File: config.mk
export PLATFORM = ihp-sg13g2
export DESIGN_NAME = inta_sequencer_flat
export DESIGN_NICKNAME = d
export VERILOG_FILES = /design/src/rtl/inta_sequencer_if.sv /design/src/rtl/inta_sequencer.sv /design/src/flat_wrapper.sv
export SDC_FILE = /design/constraint.sdc
export NUM_CORES = 1
export LEC_CHECK = 0
export ABC_CLOCK_PERIOD_IN_PS = 3000
export BUFFER_PORTS_ARGS = -buffer_cell sg13g2_buf_2
export CORE_AREA = 20 20 83 86
export DETAILED_ROUTE_END_ITERATION = 7
export DIE_AREA = 0 0 103 106
export GPL_ROUTABILITY_DRIVEN = 1
export SLEW_MARGIN = 20
export SYNTH_ARGS = -nofsm -noshare
export SYNTH_HDL_FRONTEND = slang
export SYNTH_SLANG_ARGS = --single-unit
File: constraint.sdc
create_clock -name clk -period 3 [get_ports clk]
set_clock_uncertainty 0.05 [all_clocks]
set_input_delay 0.45 -clock clk [delete_from_list [all_inputs] [get_ports clk]]
set_output_delay 0.45 -clock clk [all_outputs]
set_load 0.03 [all_outputs]
File: src/rtl/inta_sequencer_if.sv
// Signal bundle between the CPU-side INTA sequencer and the PIC / core it serves.
// master is the sequencer's view; slave is the PIC-plus-consumer side.
interface inta_sequencer_if;
  logic       int_req;
  logic       enable;
  logic [7:0] data_in;
  logic       inta_n;
  logic       lock_n;
  logic       busy;
  logic [7:0] vector;
  logic       vector_valid;
  logic       vector_ready;

  modport master (
    input  int_req, enable, data_in, vector_ready,
    output inta_n, lock_n, busy, vector, vector_valid
  );

  modport slave (
    output int_req, enable, data_in, vector_ready,
    input  inta_n, lock_n, busy, vector, vector_valid
  );
endinterface

File: src/rtl/inta_sequencer.sv
// CPU-side end of the 8259A INT/INTA handshake: runs the two-pulse acknowledge,
// captures the vector on the last edge of pulse 2 and offers it via valid/ready.
module inta_sequencer #(
  parameter int PULSE_CYCLES = 4,
  parameter int GAP_CYCLES   = 2
) (
  input logic            clk,
  input logic            reset,
  inta_sequencer_if.master bus
);

  localparam int MAX_CYCLES = (PULSE_CYCLES > GAP_CYCLES) ? PULSE_CYCLES : GAP_CYCLES;
  localparam int CW         = $clog2(MAX_CYCLES) + 1;

  localparam logic [CW-1:0] PULSE_LAST = CW'(PULSE_CYCLES - 1);
  localparam logic [CW-1:0] GAP_LAST   = CW'(GAP_CYCLES - 1);

  localparam logic [2:0] IDLE   = 3'd0;
  localparam logic [2:0] PULSE1 = 3'd1;
  localparam logic [2:0] GAP    = 3'd2;
  localparam logic [2:0] PULSE2 = 3'd3;
  localparam logic [2:0] HOLD   = 3'd4;

  logic [2:0]    state;
  logic [CW-1:0] cnt;
  logic          sync1;
  logic          int_s;
  logic          inta_n_r;
  logic          lock_n_r;
  logic          busy_r;
  logic [7:0]    vector_r;
  logic          valid_r;

  // INT comes from another clock domain, so it is only trusted after two flops
  always_ff @(posedge clk or posedge reset) begin
    if (reset) begin
      sync1 <= 1'b0;
      int_s <= 1'b0;
    end else begin
      sync1 <= bus.int_req;
      int_s <= sync1;
    end
  end

  always_ff @(posedge clk or posedge reset) begin
    if (reset) begin
      state    <= IDLE;
      cnt      <= '0;
      inta_n_r <= 1'b1;
      lock_n_r <= 1'b1;
      busy_r   <= 1'b0;
      vector_r <= 8'h00;
      valid_r  <= 1'b0;
    end else begin
      case (state)
        IDLE: begin
          if (int_s && bus.enable) begin
            state    <= PULSE1;
            cnt      <= '0;
            inta_n_r <= 1'b0;
            lock_n_r <= 1'b0;
            busy_r   <= 1'b1;
          end
        end
        PULSE1: begin
          if (cnt == PULSE_LAST) begin
            state    <= GAP;
            cnt      <= '0;
            inta_n_r <= 1'b1;
          end else begin
            cnt <= cnt + CW'(1);
          end
        end
        GAP: begin
          if (cnt == GAP_LAST) begin
            state    <= PULSE2;
            cnt      <= '0;
            inta_n_r <= 1'b0;
            lock_n_r <= 1'b1;
          end else begin
            cnt <= cnt + CW'(1);
          end
        end
        // The PIC only guarantees the vector late in pulse 2, so sample on its final edge
        PULSE2: begin
          if (cnt == PULSE_LAST) begin
            state    <= HOLD;
            cnt      <= '0;
            vector_r <= bus.data_in;
            valid_r  <= 1'b1;
            inta_n_r <= 1'b1;
          end else begin
            cnt <= cnt + CW'(1);
          end
        end
        HOLD: begin
          if (bus.vector_ready) begin
            state   <= IDLE;
            valid_r <= 1'b0;
            busy_r  <= 1'b0;
          end
        end
        default: begin
          state    <= IDLE;
          cnt      <= '0;
          inta_n_r <= 1'b1;
          lock_n_r <= 1'b1;
          busy_r   <= 1'b0;
          valid_r  <= 1'b0;
        end
      endcase
    end
  end

  assign bus.inta_n       = inta_n_r;
  assign bus.lock_n       = lock_n_r;
  assign bus.busy         = busy_r;
  assign bus.vector       = vector_r;
  assign bus.vector_valid = valid_r;

endmodule

File: src/flat_wrapper.sv
// flat-port wrapper written by rule: the top's interface ports become plain ports
module inta_sequencer_flat 
#(
  parameter int PULSE_CYCLES = 4,
  parameter int GAP_CYCLES   = 2
)
  (clk, reset, bus_int_req, bus_enable, bus_data_in, bus_vector_ready, bus_inta_n, bus_lock_n, bus_busy, bus_vector, bus_vector_valid);
  inta_sequencer_if bus_i ();
  input logic clk;
  input logic reset;
  input wire logic [$bits(bus_i.int_req)-1:0] bus_int_req;
  input wire logic [$bits(bus_i.enable)-1:0] bus_enable;
  input wire logic [$bits(bus_i.data_in)-1:0] bus_data_in;
  input wire logic [$bits(bus_i.vector_ready)-1:0] bus_vector_ready;
  output wire logic [$bits(bus_i.inta_n)-1:0] bus_inta_n;
  output wire logic [$bits(bus_i.lock_n)-1:0] bus_lock_n;
  output wire logic [$bits(bus_i.busy)-1:0] bus_busy;
  output wire logic [$bits(bus_i.vector)-1:0] bus_vector;
  output wire logic [$bits(bus_i.vector_valid)-1:0] bus_vector_valid;
  assign bus_i.int_req = bus_int_req;
  assign bus_i.enable = bus_enable;
  assign bus_i.data_in = bus_data_in;
  assign bus_i.vector_ready = bus_vector_ready;
  assign bus_inta_n = bus_i.inta_n;
  assign bus_lock_n = bus_i.lock_n;
  assign bus_busy = bus_i.busy;
  assign bus_vector = bus_i.vector;
  assign bus_vector_valid = bus_i.vector_valid;
  inta_sequencer #(.PULSE_CYCLES(PULSE_CYCLES), .GAP_CYCLES(GAP_CYCLES)) u_core (.clk(clk), .reset(reset), .bus(bus_i));
endmodule
==> results.toml <==
[status]
status = "finished clean"

[sta]
setup_violations = 0
fmax_mhz = 724
tns_ns = 0
layout_min_cycle_time_ns = 1.38
drv_fanout = 0
setup_slack_ns = 1.62
rsz0062_at_grt = "false"
post-route-period-util_pct = 46.0
slew_viol_final = 0
holdWs_ns = 0.155
finalHoldViolCount = 0
worst_pin_slew_ns = 0.221
relSlewSlack_pct = 91.2

[clock_tree]
post-cts-setup-buffers = 0
ctsResizeCount = 0
h-tree-depth = 2
ctsHoldBuffers = 0
cts_tree = "built"
cts.sinks = 20
cts_buffer_depth = 2
path_clk_slew_ns = 0.06
root_buffer = "buf_2"
clk_latency_ns = 0.19
cts-buffers-inserted = 5

[synth]
synthCells = 76
synth_compound_area_share_pct = 9.43
synth_top_cell_by_area = "dfrbpq_1"
synthDistinctLibCells = 22
synth.avg_cell_area_um2 = 20.7
ys_seq_elements = 20
synth_area_mm2 = 0.00158
synthSimpleGateAreaFrac_pct = 13.2
synthXorXnorAreaFrac_pct = 0.921
synth_comb_area_leader = "simple AND/OR/NAND/NOR gates"
synth_nets = 89
synth_top_area_share_pct = 62.1
yosys_warnings = 1
synthTopCellsByArea = "dfrbpq_1, mux2_1, o21ai_1"
synth_mux_area_share_pct = 11.6
yosysSeqAreaShare_pct = 62.1

[place]
portBuffers = 24
dp.cells = 105
dp_slack_ns = 1.62
hpwl_um = 2230
routabilityCongestion = 0.510

[grt]
antenna_found_initial = 0
top_usage_layer = "Metal2"
gr-usage-metal4_pct = 0
grtUsagemetal2_pct = 10.9
metal3_usage_pct = 5.69
grt_pass1_vias = 725
grt_max_degree = 9
grt_pass1_wl_um = 4440
grt_overflow = 0
grt_usage_pct = 3.94

[worst_setup_path]
worst_setup_path_end_kind = "flop"
arrival_ns = 1.41
cp-start-kind = "flop"
critPathKind = "flop to flop"
cp.required_ns = 3.03
critPathMaxFanout = 6

[finish]
nFillCells = 228
nets = 125
num_antenna_cells = 0
layout-drive-gt1-share_pct = 30.0
finalNonFillerCells = 110
syn2layout_area_growth_pct = 19.0
largest_reg_flops = 8

[drt]
wirelength_um = 2780
wl_per_cell_um = 25.3
ant_nets = 0
vias_per_cell = 5.81
drt_iter0_drc = 55
firstDrtPassIters = 4
drc_errors = 0
vias = 639

[power_and_ir_drop]
seq_power_share_pct = 55.9
p_leak_nw = 127
p_switching_w = 0.000297
internal_power_w = 0.000707
sw_frac_of_total_pct = 29.6
vdd_drop_max_v = 0.00342
p_total_w = 0.00100
power_frac_comb_pct = 35.3
clkPwrFrac_pct = 8.8
powerDensity_mw_per_mm2 = 535

[hold_path]
hold_class = "flop to flop"

[floorplanning]
die_h_um = 106
core_mm2 = 0.00377
die-area_mm2 = 0.0109
start_util_pct = 41.8
tap_cells = 0
std_cell_rows = 16
fp.dieW_um = 103
io_pins = 25

[flow_run]
maxCapViolCount = 0
==> worst max-delay path, stage by stage, from the launching register on <==
cell and delay (ns):
dfrbpq_1 0.24, nor2b_2 0.19, nand4_1 0.22, nor2_2 0.15
buf_1 0.21, mux2_1 0.20
==> synthesized netlist by cell type, drive strengths merged <==
library cell	count
dfrbpq	20
mux2	10
nor2	7
o21ai	7
inv	6
a21oi	4
and2	4
a21o	3
nand2	3
nand3	2
nor3	2
a22oi	1
and3	1
buf	1
nand3b	1
nand4	1
nor2b	1
nor4	1
xor2	1
==> layer usage <==
layer   wire (um)  vias up  share of wire [%]
Metal1          -      347                  -
Metal2       1690      288                 61
Metal3       1080        4                 39
Metal4          8        0               0.29
Metal5          0        -                  0
==> logic make-up (layout without fill, tap and decap cells) <==
family / after synthesis / after routing
XOR/XNOR: 1 / 1
buffers and inverters: 7 / 41
multiplexers: 10 / 10
flip-flops: 20 / 20
AO/OA/AOI/OAI: 15 / 15
AND/OR/NAND/NOR: 23 / 23
==> worst paths after layout <==
| path | from | endpoint | slack (ns) | cells after the start |
|---|---|---|---|---|
| min in group asynchronous | reset | u_core.cnt[0] | 0.53 | 2 |
| setup reg to reg | u_core.cnt[0] | u_core.bus.vector[7] | 1.62 | 5 |
| setup / recovery | u_core.cnt[0] | u_core.bus.vector[7] | 1.62 | 5 |
| hold / removal | u_core.sync1 | u_core.int_s | 0.16 | 0 |
| hold reg to reg | u_core.sync1 | u_core.int_s | 0.16 | 0 |
| max in group asynchronous | reset | u_core.bus.vector[1] | 1.84 | 4 |
==> cells in the final DEF, fill, tap and decap left out, types with 2 or more instances in the layout <==
master / synthesis / routed
a21o_1: 3 / 3
a21oi_1: 4 / 4
and2_1: 4 / 4
buf_1: 1 / 6
buf_2: 0 / 29
dfrbpq_1: 20 / 20
inv_1: 5 / 5
mux2_1: 9 / 9
nand2_1: 3 / 3
nand3_1: 2 / 2
nor2_1: 6 / 6
nor3_1: 2 / 2
o21ai_1: 7 / 7
==> cell type report <==
class,instances,area (um^2),share of cell area (%)
multi-input combinational,49,555,29.6
sequential,20,980,52.2
timing repair buffer,30,261,13.9
inverter,6,34.5,1.84
clock buffer,5,45.4,2.42
==> metrics by stage <==
step / instance area [um^2] / util (%)
4_1_cts: 1880 / 49.7
3_5_place_dp: 1830 / 48.5
3_3_place_gp: 1830 / 48.5
6_report: 1880 / 49.7
2_1_floorplan: 1580 / -
5_1_grt: 1880 / 49.7
==> power groups by stage <==
stage                     Combinational [W]  Sequential, W  Clock [W]
after CTS                          0.000363       0.000563  0.0000894
after floorplan                    0.000181       0.000627          0
final                              0.000355       0.000561  0.0000882
after global placement             0.000358       0.000568          0
after global routing               0.000391       0.000570   0.000100
after detailed placement           0.000360       0.000568          0
Power figures use the tool's default switching activity.
